### config.mk
export PLATFORM = asap7
export DESIGN_NAME = mips_muldiv_unit
export DESIGN_NICKNAME = d
export VERILOG_FILES = /design/src/rtl/mips_muldiv_unit.sv
export SDC_FILE = /design/constraint.sdc
export NUM_CORES = 1
export LEC_CHECK = 0
export BUFFER_PORTS_ARGS = -buffer_cell BUFx2_ASAP7_75t_R
export CORE_MARGIN = 1
export CORE_UTILIZATION = 40
export CORNER = BC
export CTS_CLUSTER_DIAMETER = 20
export DETAILED_ROUTE_END_ITERATION = 8
export PLACE_DENSITY = 0.58
export SLEW_MARGIN = 20
export SYNTH_ARGS = -nofsm -noshare
export SYNTH_HDL_FRONTEND = slang
export SYNTH_SLANG_ARGS = --single-unit
### constraint.sdc
# times in ps, capacitances in fF
create_clock -name clock -period 492 [get_ports clock]
set_input_delay 24.6 -clock clock [delete_from_list [all_inputs] [get_ports clock]]
set_output_delay 24.6 -clock clock [all_outputs]
set_load 5 [all_outputs]
### src/rtl/mips_muldiv_unit.sv
// Iterative radix-2 multiply/divide unit with architectural HI/LO registers.
// Signed operations are carried out on magnitudes; the result signs are
// captured at launch and applied in a single fix-up cycle after the loop.
module mips_muldiv_unit #(
  parameter int WIDTH = 32
) (
  input  logic             clock,
  input  logic             reset_n,
  input  logic             start,
  input  logic [1:0]       op,
  input  logic [WIDTH-1:0] srcA,
  input  logic [WIDTH-1:0] srcB,
  input  logic             hi_we,
  input  logic             lo_we,
  input  logic [WIDTH-1:0] wdata,
  output logic             busy,
  output logic             done,
  output logic             div_zero,
  output logic [WIDTH-1:0] hi,
  output logic [WIDTH-1:0] lo
);

  localparam int CW = $clog2(WIDTH);
  localparam logic [CW-1:0] LAST_STEP = CW'(WIDTH - 1);

  typedef enum logic [1:0] {
    S_IDLE,
    S_CALC,
    S_FIX
  } state_t;

  state_t               state_q, state_d;
  logic [CW-1:0]        cnt_q;
  logic                 is_div_q;
  logic                 neg_res_q;   // quotient / product must be negated
  logic                 neg_rem_q;   // remainder takes the dividend's sign
  logic [WIDTH-1:0]     b_mag_q;
  logic [2*WIDTH-1:0]   acc_q;       // mul: {partial, multiplier}; div: {rem, quot}
  logic [WIDTH-1:0]     hi_q, lo_q;
  logic                 done_q, div_zero_q;

  // Operand signs and magnitudes at launch; unsigned ops never negate.
  logic             sign_a, sign_b;
  logic [WIDTH-1:0] a_mag, b_mag;
  assign sign_a = ~op[0] & srcA[WIDTH-1];
  assign sign_b = ~op[0] & srcB[WIDTH-1];
  assign a_mag  = sign_a ? (WIDTH'(0) - srcA) : srcA;
  assign b_mag  = sign_b ? (WIDTH'(0) - srcB) : srcB;

  // One shift-add step: add multiplicand when the current multiplier bit is 1,
  // then shift the whole accumulator right by one.
  logic [WIDTH:0]     mul_sum;
  logic [2*WIDTH-1:0] mul_next;
  assign mul_sum  = {1'b0, acc_q[2*WIDTH-1:WIDTH]} + (acc_q[0] ? {1'b0, b_mag_q} : '0);
  assign mul_next = {mul_sum, acc_q[WIDTH-1:1]};

  // One restoring-divide step: shift the next dividend bit into the remainder,
  // subtract the divisor if it fits, and shift the quotient bit in at the bottom.
  logic [WIDTH:0]     div_shift, div_diff;
  logic               div_ge;
  logic [2*WIDTH-1:0] div_next;
  assign div_shift = acc_q[2*WIDTH-1:WIDTH-1];
  assign div_ge    = div_shift >= {1'b0, b_mag_q};
  assign div_diff  = div_shift - {1'b0, b_mag_q};
  assign div_next  = {(div_ge ? div_diff[WIDTH-1:0] : div_shift[WIDTH-1:0]),
                      acc_q[WIDTH-2:0], div_ge};

  // Sign-corrected results presented to HI/LO at the fix-up edge.
  logic [2*WIDTH-1:0] prod_fix;
  logic [WIDTH-1:0]   quot_fix, rem_fix;
  logic               b_is_zero;
  assign prod_fix  = neg_res_q ? ((2*WIDTH)'(0) - acc_q) : acc_q;
  assign quot_fix  = neg_res_q ? (WIDTH'(0) - acc_q[WIDTH-1:0]) : acc_q[WIDTH-1:0];
  // With a zero divisor every step subtracts nothing, so the remainder ends up
  // as |srcA| and re-applying the dividend sign reproduces srcA exactly.
  assign rem_fix   = neg_rem_q ? (WIDTH'(0) - acc_q[2*WIDTH-1:WIDTH]) : acc_q[2*WIDTH-1:WIDTH];
  assign b_is_zero = (b_mag_q == '0);

  // State register.
  always_ff @(posedge clock or negedge reset_n) begin
    if (!reset_n) state_q <= S_IDLE;
    else          state_q <= state_d;
  end

  // Next-state logic.
  always_comb begin
    // NOTE: default first so every path assigns state_d and no latch is inferred.
    state_d = state_q;
    unique case (state_q)
      S_IDLE:  if (start) state_d = S_CALC;
      S_CALC:  if (cnt_q == LAST_STEP) state_d = S_FIX;
      S_FIX:   state_d = S_IDLE;
      default: state_d = S_IDLE;
    endcase
  end

  // Datapath: operand capture, iteration, fix-up, and MTHI/MTLO writes.
  always_ff @(posedge clock or negedge reset_n) begin
    // NOTE: every register here is plain control/data state, so all of it is
    // reset; an abandoned operation leaves nothing behind in HI/LO.
    if (!reset_n) begin
      cnt_q      <= '0;
      is_div_q   <= 1'b0;
      neg_res_q  <= 1'b0;
      neg_rem_q  <= 1'b0;
      b_mag_q    <= '0;
      acc_q      <= '0;
      hi_q       <= '0;
      lo_q       <= '0;
      done_q     <= 1'b0;
      div_zero_q <= 1'b0;
    end else begin
      // NOTE: non-blocking assignments so all registers update from the
      // pre-edge values, independent of statement order.
      done_q <= 1'b0;
      unique case (state_q)
        S_IDLE: begin
          if (hi_we) hi_q <= wdata;
          if (lo_we) lo_q <= wdata;
          if (start) begin
            cnt_q     <= '0;
            is_div_q  <= op[1];
            neg_res_q <= sign_a ^ sign_b;
            neg_rem_q <= sign_a;
            b_mag_q   <= b_mag;
            acc_q     <= {{WIDTH{1'b0}}, a_mag};
          end
        end
        S_CALC: begin
          cnt_q <= cnt_q + 1'b1;
          acc_q <= is_div_q ? div_next : mul_next;
        end
        S_FIX: begin
          done_q <= 1'b1;
          if (is_div_q) begin
            hi_q       <= rem_fix;
            lo_q       <= b_is_zero ? '1 : quot_fix;
            div_zero_q <= b_is_zero;
          end else begin
            hi_q       <= prod_fix[2*WIDTH-1:WIDTH];
            lo_q       <= prod_fix[WIDTH-1:0];
            div_zero_q <= 1'b0;
          end
        end
        default: ;
      endcase
    end
  end

  assign busy     = (state_q != S_IDLE);
  assign done     = done_q;
  assign div_zero = div_zero_q;
  assign hi       = hi_q;
  assign lo       = lo_q;

endmodule

==> flow_summary.ini, run 1 <==
[run_status]
status = finished, violations left
violations = negative hold slack

[final_layout]
final_area_um2 = 310
fillCellCount = 3530
diodes = 0
drive_gt1_share_pct = 43.8
nets = 2694
syn_to_final_growth_pct = 13.0

[placed_design]
place.gp.congestion = 0.614
dp.final_hpwl_mm = 6.10
postPlaceCellArea_um2 = 290
place.port_buffers = 169

[clock_network]
cts-root-buf = BUFx8
ctsResizeCount = 0
ctsHoldBuffers = 112
cts_buffer_depth = 2
h-tree-depth = 4
cts_setup_buffers = 0
cts_made_buffers = 17
cts_tree = done
path_clk_slew_ps = 16
clkLatencyLatePin_ps = 78
cts.sinks = 172

[floorplan]
initial_utilization_pct = 40.5
die_area_um2 = 794
rows = 96
ios = 170
die_h_um = 28.2
die_x_um = 28.2
design.core.area_um2 = 677

[flow_run]
cap_violations = 0

[sta]
fin_crit_sh_pct = 82.7
holdWs_ps = -0.572
fmax_ghz = 2.46
slew_headroom_pct = 31.0
worstMarginPinSlew_ps = 221
worst_clock_skew_ps = 22.8
period_minus_slack_ps = 407
finalSetupViolCount = 0
tns_ps = 0
rsz0062_at_grt = no
hold_violations = 2
report.final.slew_viol_count = 0

[routing]
wl_m3_mm = 3.78
wl_mm = 8.23
viasPerCell = 8.23
drt_iter0_drc = 595
drt-m2-wl_mm = 3.38
via_count = 23388
drtPass1Iterations = 5
wire_per_inst_um = 2.90
route.m4.wl_um = 948
drc = 0
drt.antenna.violating_nets = 0

[setup_path]
critPathLaunch = acc_q[35]$_DFFE_PN0P_
cp_cell_sequence = INVx1, AO22x1, AO32x1, AO21x1, OAI21x1, NAND2x1, AO21x1, NAND2x1, XNOR2x2, AO222x2
r2r_start = acc_q[35]$_DFFE_PN0P_
critPathMaxFanout = 20
cp-end-kind = flip-flop
crit_required_ps = 544
critPathMaxStageDelay_ps = 82
startpoint_type = flip-flop
path_class = reg -> reg
cp.arrival_ps = 458
crit_slowest_cell = DFFASRHQNx1

[global_route]
grt_pass1_wl_mm = 12.0
first_global_vias = 19924
grt_start_max_net_pins = 82
track_usage_pct = 12.2
grt_overflow = 0

[power_and_ir_drop]
p_leak_nw = 187
peakVddDrop_v = 0.00735
power.density_mw_per_mm2 = 25600

[synthesis]
yosys_warnings = 1
yosysUniqueCellTypes = 43
synth_seq_cells = 172
syn-cell-area_um2 = 274
yosysTopAreaCellShare_pct = 23.8
synth_comb_area_leader = compound AO/OA/AOI/OAI gates
synthTopCellsByArea = DFFASRHQNx1 24%, XNOR2x2 11%, AO21x1 8.3%
synth-simple-area-share_pct = 24.5
synthCells = 2252
synth_most_common_cell = AO21x1
synth_compound_area_share_pct = 28.0
synth_common_cells = 260 x AO21x1, 194 x XNOR2x2, 189 x BUFx2
synth.avg_cell_area_um2 = 0.122
synthFlopType = DFFASRHQNx1
synth_adder_area_share_pct = 1.44
synth_xor_area_share_pct = 14.5
async_flop_share_pct = 100
synth_top_area_cell = DFFASRHQNx1
yosysSeqAreaShare_pct = 23.8

[worst_hold_path]
hold_path.class = in -> reg
worstHoldStart = srcA[16]
==> per-layer routing <==
| layer | global-route usage, % | vias up | share of wire (%) |
|---|---|---|---|
| M1 | - | 8372 | - |
| M2 | 31.9 | 13157 | 41 |
| M3 | 22.5 | 1743 | 46 |
| M4 | 3.36 | 116 | 12 |
| M5 | 1.86 | 0 | 1.5 |
| M6 | 0 | 0 | 0 |
| M7 | 0 | - | 0 |
==> placed cells by master (no fill, tap or decap), drive strengths merged, types with 5 or more instances in the layout <==
cell type  Yosys  routed
AND2         148     148
AND3         111     111
AND4          53      53
AND5          15      15
AO21         260     260
AO22          12      12
AO221         25      25
AO31           5       5
AO32          24      24
AOI21         57      57
AOI211         8       8
AOI22          6       6
BUF          190     354
CKINVDC        0      11
DFFASRHQN    172     172
INV          166     170
MAJ           27      27
NAND2        141     141
NAND3          7       7
NOR2          56      56
OA21         133     133
OA211        101     101
OA22           8       8
OAI21         45      45
OAI22          7       7
OR2           82      82
OR3           84      84
OR4           26      26
OR5           12      12
TIEHI          1     172
XNOR2        194     194
XOR2          54      54
==> where the power goes <==
group	switching, mW	total (mW)	internal (mW)	leakage, nW
Sequential	0.549	1.49	0.938	20.3
Combinational	2.63	5.78	3.15	159
Clock	0.302	0.654	0.352	7.16
Total	3.48	7.92	4.44	187
==> kinds of logic (layout without fill, tap and decap cells) <==
| kind of cell | count (synthesis) | after routing |
|---|---|---|
| xor+xnor | 248 | 248 |
| buf+inv | 356 | 535 |
| simple gates | 738 | 738 |
| other cells | 1 | 172 |
| flops | 172 | 172 |
| compound gates | 708 | 708 |
| fa+ha+maj | 29 | 29 |
==> final cells by class <==
cell class              count  area (um^2)  area share (%)
inverters                 166         7.28            2.35
clock buffers              17         5.31            1.71
well taps                 241         7.03            2.27
multi-input cells        1723          188            60.6
clock inverters            15         4.18            1.35
tie cells                 172         7.52            2.43
repair buffers            337         25.6            8.26
flip-flops and latches    172         65.2            21.0
==> critical path, delay by kind of cell, from the launching register on <==
family | cells | cell delay [ps]
buffers and inverters | 1 | 31
DFF | 1 | 82
xor gates and xnor gates | 1 | 28
AOI/OAI and AO/OA | 6 | 186
and+or+nand+nor | 2 | 46
==> path summary, 6_finish.rpt <==
path / to / slack, ps / cells after the start
worst max-delay path: acc_q[47]$_DFFE_PN0P_ / 85 / 10
worst min-delay path: acc_q[16]$_DFFE_PN0P_ / -0.6 / 4
worst max register to register: acc_q[47]$_DFFE_PN0P_ / 85 / 10
worst min register to register: cnt_q[2]$_DFFE_PN0P_ / 44 / 1
max in group asynchronous: acc_q[31]$_DFFE_PN0P_ / 380 / 7
min in group asynchronous: acc_q[1]$_DFFE_PN0P_ / 12 / 6
==> through the flow <==
| stage | utilization [%] | setup WS [ps] | total power, mW | hold slack (ps) | instances |
|---|---|---|---|---|---|
| 3_5_place_dp | 42.9 | 90.7 | 7.18 | 42.3 | 2676 |
| 5_1_grt | 45.7 | 79.5 | 8.15 | 0.263 | 2843 |
| 6_report | 45.7 | 85.2 | 7.92 | -0.572 | 2843 |
| 3_3_place_gp | 42.9 | 94.0 | 7.15 | 42.5 | 2676 |
| 2_1_floorplan | - | 4.90 | 6.50 | 7.70 | 2423 |
| 4_1_cts | 45.5 | 103 | 7.86 | 0.112 | 2820 |
==> flip-flops by register name, summed over array words and instances (netlist names), 2 cells and up <==
signal	cells
acc_q	64
state_q	2
b_mag_q	32
cnt_q	5
hi	32
lo	32
(Power assumes the default switching activity.)
==> run 2: changes to the inputs <==
--- a/config.mk
+++ b/config.mk
@@ -5,13 +5,14 @@
 export SDC_FILE = /design/constraint.sdc
 export NUM_CORES = 1
 export LEC_CHECK = 0
+export ABC_AREA = 1
 export BUFFER_PORTS_ARGS = -buffer_cell BUFx2_ASAP7_75t_R
 export CORE_MARGIN = 1
 export CORE_UTILIZATION = 40
 export CORNER = BC
 export CTS_CLUSTER_DIAMETER = 20
 export DETAILED_ROUTE_END_ITERATION = 8
-export PLACE_DENSITY = 0.58
+export PLACE_DENSITY = 0.56
 export SLEW_MARGIN = 20
 export SYNTH_ARGS = -nofsm -noshare
 export SYNTH_HDL_FRONTEND = slang
==> constraint.sdc (replaced) <==
# times in ps, capacitances in fF
create_clock -name clock -period 427 [get_ports clock]
set_input_delay 21.35 -clock clock [delete_from_list [all_inputs] [get_ports clock]]
set_output_delay 21.35 -clock clock [all_outputs]
set_load 5 [all_outputs]
==> run 2 against run 1 <==
Via count up 13%. Global-route usage up 0.58 points. The flow still finishes with violations (negative hold slack). Critical path type unchanged. Synthesized cell count up 25%. Cell area up 14%. Count of clock-buffer cells in the layout up 3. Core utilization down 0.20 points. Critical endpoint is now acc_q[0]$_DFFE_PN0P_.
==> flow_summary.ini, run 2 <==
[setup_path]
critPathMaxStageDelay_ps = 77
crit_required_ps = 470
critPathMaxFanout = 22
cp_common_cell = NAND2x2
crit_slowest_cell = DFFASRHQNx1
r2r_start = acc_q[41]$_DFFE_PN0P_
path_class = reg -> reg
worst_r2r_path_depth = 11
cp-end-kind = flip-flop
cp_cell_sequence = XOR2x2, NOR2x1, NAND2x2, NOR2x2, NAND2x1, OAI21x1, AOI21x1, NAND2x2, INVx4, AO21x1, AOI22x1
startpoint_type = flip-flop
cp_top_family = simple AND/OR/NAND/NOR gates
cp.depth = 11
critPathLaunch = acc_q[41]$_DFFE_PN0P_
path_buf_inv = 1
cp.arrival_ps = 412

[final_layout]
final_common_cell = INVx1
drive_gt1_share_pct = 29.2
diodes = 0
ff_latch_area_um2 = 65.2
regMostFlops = acc_q
largest_reg_flops = 64
fillCellCount = 4210
final_cell_mix = 403 x INVx1, 362 x BUFx2, 295 x NAND2x1, 285 x AO21x1, 282 x OAI21x1
multiInputGateArea_um2 = 216
syn_to_final_growth_pct = 12.7
nets = 3351

[routing]
viasPerCell = 7.53
wl_mm = 9.73
drt_iter0_drc = 460
drtPass1Iterations = 4
wire_per_inst_um = 2.77
via_count = 26500
drc = 0
drt.antenna.violating_nets = 0

[clock_network]
cts.sinks = 172
h-tree-depth = 4
cts_made_buffers = 17
path_clk_slew_ps = 15
clkLatencyLatePin_ps = 83
cts-root-buf = BUFx8
cts_tree = done
cts_setup_buffers = 0
cts_buffer_depth = 2

[sta]
finalSetupViolCount = 0
tns_ps = 0
worstMarginPinSlew_ps = 175
period_minus_slack_ps = 369
rsz0062_at_grt = no
fmax_ghz = 2.71
slew_headroom_pct = 45.4
fin_crit_sh_pct = 86.5
holdWs_ps = -2.27
worst_clock_skew_ps = 26.7
report.final.slew_viol_count = 0
hold_violations = 3

[flow_run]
cap_violations = 0

[run_status]
status = finished, violations left
violations = negative hold slack

[synthesis]
synth_common_cells = 407 x INVx1, 295 x NAND2x1, 285 x AO21x1
synth.avg_cell_area_um2 = 0.112
yosysSeqAreaShare_pct = 20.7
yosysUniqueCellTypes = 40
yosysTopAreaCellShare_pct = 20.7
synthCells = 2804
synth_top_area_cell = DFFASRHQNx1
synth_seq_cells = 172
synth_most_common_cell = INVx1
synthTopCellsByArea = DFFASRHQNx1 21%, OAI21x1 10%, NAND2x1 8.2%
async_flop_share_pct = 100
synthFlopType = DFFASRHQNx1
syn-cell-area_um2 = 314
yosys_warnings = 1

[placed_design]
place.gp.congestion = 0.679
place.port_buffers = 169
dp.final_hpwl_mm = 7.86

[power_and_ir_drop]
p_leak_nw = 202
power.density_mw_per_mm2 = 27800
peakVddDrop_v = 0.00928

[worst_hold_path]
worstHoldStart = wdata[8]
min_path_cells = 5
hold_path.class = in -> reg

[global_route]
grt_overflow = 0
grt_start_max_net_pins = 54
track_usage_pct = 12.7
grt_pass1_wl_mm = 14.0
first_global_vias = 23187

[floorplan]
ios = 170
rows = 103
initial_utilization_pct = 40.4
design.core.area_um2 = 778
die_x_um = 30.0
die_h_um = 30.0
die_area_um2 = 902
## run 2: tightest hold or removal path, cell delays in order
cell	delay [ps]
BUFx2	11
BUFx2	13
NAND2x1	14
OA21x2	21
OAI21x1	5
## run 2: per-stage QoR
| step | setup WS [ps] | util [%] | cells | instance area [um^2] | total power, mW |
|---|---|---|---|---|---|
| global route | 55.4 | 45.5 | 3517 | 354 | 10.1 |
| global placement | 85.9 | 42.7 | 3292 | 333 | 8.97 |
| floorplan | 138 | - | 2975 | 322 | 8.12 |
| CTS | 69.5 | 45.2 | 3479 | 352 | 9.78 |
| detailed placement | 80.5 | 42.7 | 3292 | 333 | 9.00 |
| finish | 57.8 | 45.5 | 3517 | 354 | 9.85 |
## run 2: worst paths after layout
kind	endpoint	slack [ps]
worst max-delay path	acc_q[0]$_DFFE_PN0P_	58
worst min-delay path	hi[8]$_DFFE_PN0P_	-2
worst max register to register	acc_q[0]$_DFFE_PN0P_	58
worst min register to register	cnt_q[4]$_DFFE_PN0P_	41
max in group asynchronous	state_q[0]$_DFFE_PN0P_	344
min in group asynchronous	b_mag_q[6]$_DFFE_PN0P_	4
## run 2: kinds of logic after synthesis
family          share of synthesized area, %
buf+inv                                 10.4
compound gates                          30.8
xor+xnor                                8.27
simple gates                            29.5
flops                                   20.7
fa+ha+maj                              0.213
other cells                           0.0139
## run 2: area by class of cell
| class | count | share of cell area, % |
|---|---|---|
| Clock buffer | 20 | 1.65 |
| Clock inverter | 12 | 0.523 |
| Inverter | 428 | 5.40 |
| Multi-Input combinational cell | 2045 | 61.1 |
| Sequential cell | 172 | 18.4 |
| Tap cell | 258 | 2.12 |
| Tie cell | 172 | 2.12 |
| Timing Repair Buffer | 410 | 8.72 |
## run 2: per-layer routing
layer	vias up	wire length, um	global-route usage, %
M7	-	0	0
M6	0	3	0
M5	2	302	3.00
M4	213	1020	3.18
M3	1694	4890	26.8
M2	14799	3500	28.8
M1	9792	-	-
## run 2: where the power goes
part           switching [mW]  internal, mW
Combinational            4.46          3.08
Sequential              0.518          1.06
Clock                   0.307         0.424
Total                    5.29          4.56
## run 2: what timing repair did
action	4_1_cts	5_1_grt
hold buffers	155	38
endpoints found under the hold margin	156	35
resized for setup	0	0
endpoints found under the setup margin	0	0
==> run 3: changes to the inputs <==
--- a/config.mk
+++ b/config.mk
@@ -12,7 +12,7 @@
 export CORNER = BC
 export CTS_CLUSTER_DIAMETER = 20
 export DETAILED_ROUTE_END_ITERATION = 8
-export PLACE_DENSITY = 0.56
+export PLACE_DENSITY = 0.7
 export SLEW_MARGIN = 20
 export SYNTH_ARGS = -nofsm -noshare
 export SYNTH_HDL_FRONTEND = slang
==> run 3 against run 2 <==
The run now ends clean. Routed wire length is 6.8% lower. Largest cell class unchanged. Total power shrank 0.43%. Highest routed layer unchanged. Worst setup slack better by 12 ps. Global-route usage is 0.65 points lower.
==> flow_summary.ini, run 3 (same netlist as run 2, synthesis figures left out) <==
[sta]
report.final.slew_viol_count = 0
rsz0062_at_grt = no
hold_violations = 0
fin_crit_sh_pct = 83.7
tns_ps = 0
worst_slack_ps = 69.7
finalSetupViolCount = 0
worstMarginPinSlew_ps = 256
period_minus_slack_ps = 357
slew_headroom_pct = 19.9
fmax_ghz = 2.80
worst_clock_skew_ps = 6.48

[setup_path]
path_buf_inv = 3
cp-end-kind = flip-flop
critPathMaxFanout = 23
critPathLaunch = acc_q[45]$_DFFE_PN0P_
cp_top_family = compound AO/OA/AOI/OAI gates
cp_common_cell = OAI21x1
startpoint_type = flip-flop
critPathMaxStageDelay_ps = 70
path_class = reg -> reg
r2r_start = acc_q[45]$_DFFE_PN0P_
crit_slowest_cell = DFFASRHQNx1
cp.arrival_ps = 406
cp_cell_sequence = INVx3, NOR2x1, INVx1, OAI21x1, OAI21x1, AOI21x1, OAI21x1, OAI21x1, NAND2x2, INVx4, NAND2x1, AOI22x1, OAI21x1
crit_required_ps = 476

[final_layout]
ff_latch_area_um2 = 65.2
drive_gt1_share_pct = 28.2
final_common_cell = INVx1
diodes = 0
multiInputGateArea_um2 = 216
syn_to_final_growth_pct = 12.1
fillCellCount = 4071
nets = 3306
final_cell_mix = 403 x INVx1, 323 x BUFx2, 295 x NAND2x1, 285 x AO21x1, 282 x OAI21x1
regMostFlops = acc_q
largest_reg_flops = 64
fin_util_pct = 45.3
final_area_um2 = 352

[routing]
viasPerCell = 7.44
drc = 0
drt.antenna.violating_nets = 0
wl_mm = 9.06
drt_iter0_drc = 534
wire_per_inst_um = 2.61
drtPass1Iterations = 6
via_count = 25848

[floorplan]
die_h_um = 30.0
initial_utilization_pct = 40.4
design.core.area_um2 = 778
die_area_um2 = 902
die_x_um = 30.0
ios = 170
rows = 103

[clock_network]
path_clk_slew_ps = 12
clkLatencyLatePin_ps = 66
ctsHoldBuffers = 155
cts_setup_buffers = 0
ctsResizeCount = 0
cts.sinks = 172
cts_tree = done
cts_buffer_depth = 2
cts_made_buffers = 17
h-tree-depth = 4
cts-root-buf = BUFx8

[global_route]
use_m2_pct = 28.1
grt_pass1_wl_mm = 13.4
m3_usage_pct = 23.8
track_usage_pct = 12.1
first_global_vias = 22688
grt_overflow = 0
grtUsagem4_pct = 4.30
grt_start_max_net_pins = 81
top_usage_layer = M2

[run_status]
status = complete, no violations

[power_and_ir_drop]
p_int_mw = 4.56
power.density_mw_per_mm2 = 27900
peakVddDrop_v = 0.00823
p_comb_share_pct = 76.6
seq_power_share_pct = 15.9
p_leak_nw = 200
clockPowerShare_pct = 7.6
netSwitchingPower_mw = 5.25
switching_share_pct = 53.5

[worst_hold_path]
hold_path.class = in -> reg
worstHoldStart = srcA[30]

[placed_design]
postPlaceCellArea_um2 = 332
pre_cts_slack_ps = 85.7
place.port_buffers = 169
dp.final_hpwl_mm = 7.35
place.gp.congestion = 0.661

[flow_run]
cap_violations = 0
## run 3: cell types whose count changed in the layout (fill, tap and decap cells not counted)
| cell | change |
|---|---|
| INVx3 | -1 |
| INVx4 | -2 |
| BUFx2 | -39 |
| BUFx6f | +1 |
| CKINVDCx8 | +3 |
| BUFx3 | -8 |
| INVx5 | -1 |
| CKINVDCx6p67 | +2 |
## run 3: per-layer routing
layer	wire (um)	vias up
M1	-	9702
M2	3240	14084
M3	4280	1837
M4	1250	219
M5	293	6
M6	3	0
M7	0	-
## run 3: through the flow
step / cells / power (mW) / hold WS (ps)
final: 3472 / 9.81 / 0.943
after CTS: 3472 / 9.74 / 0.477
after global routing: 3472 / 10.1 / 0.498
after detailed placement: 3285 / 8.93 / 29.7
after global placement: 3285 / 8.91 / 30.0
after floorplan: 2975 / 8.12 / 4.45
## run 3: cell type report
type                    count  share of cell area, %
multi-input cells        2045                   61.4
flip-flops and latches    172                   18.5
repair buffers            365                   7.83
inverters                 428                   5.44
well taps                 258                   2.14
tie cells                 172                   2.14
clock buffers              19                   1.64
clock inverters            13                  0.898
## run 3: final timing paths
| check | end | slack (ps) | cells after the start |
|---|---|---|---|
| setup reg to reg | acc_q[33]$_DFFE_PN0P_ | 70 | 13 |
| hold / removal | acc_q[30]$_DFFE_PN0P_ | 0.9 | 5 |
| min in group asynchronous | acc_q[1]$_DFFE_PN0P_ | 3 | 4 |
| max in group asynchronous | b_mag_q[11]$_DFFE_PN0P_ | 338 | 4 |
| hold reg to reg | cnt_q[4]$_DFFE_PN0P_ | 41 | 1 |
| setup / recovery | acc_q[33]$_DFFE_PN0P_ | 70 | 13 |
## run 3: power groups by stage
stage / clock (mW) / sequential [mW] / combinational (mW)
floorplan: 0 / 1.25 / 6.86
global placement: 0 / 1.56 / 7.35
detailed placement: 0 / 1.56 / 7.37
CTS: 0.746 / 1.55 / 7.44
global route: 0.768 / 1.58 / 7.75
finish: 0.742 / 1.56 / 7.51
## run 3: tightest hold or removal path: stages
cell,delay [ps]
BUFx2,10
BUFx2,13
INVx1,10
OAI21x1,13
AOI21x1,6
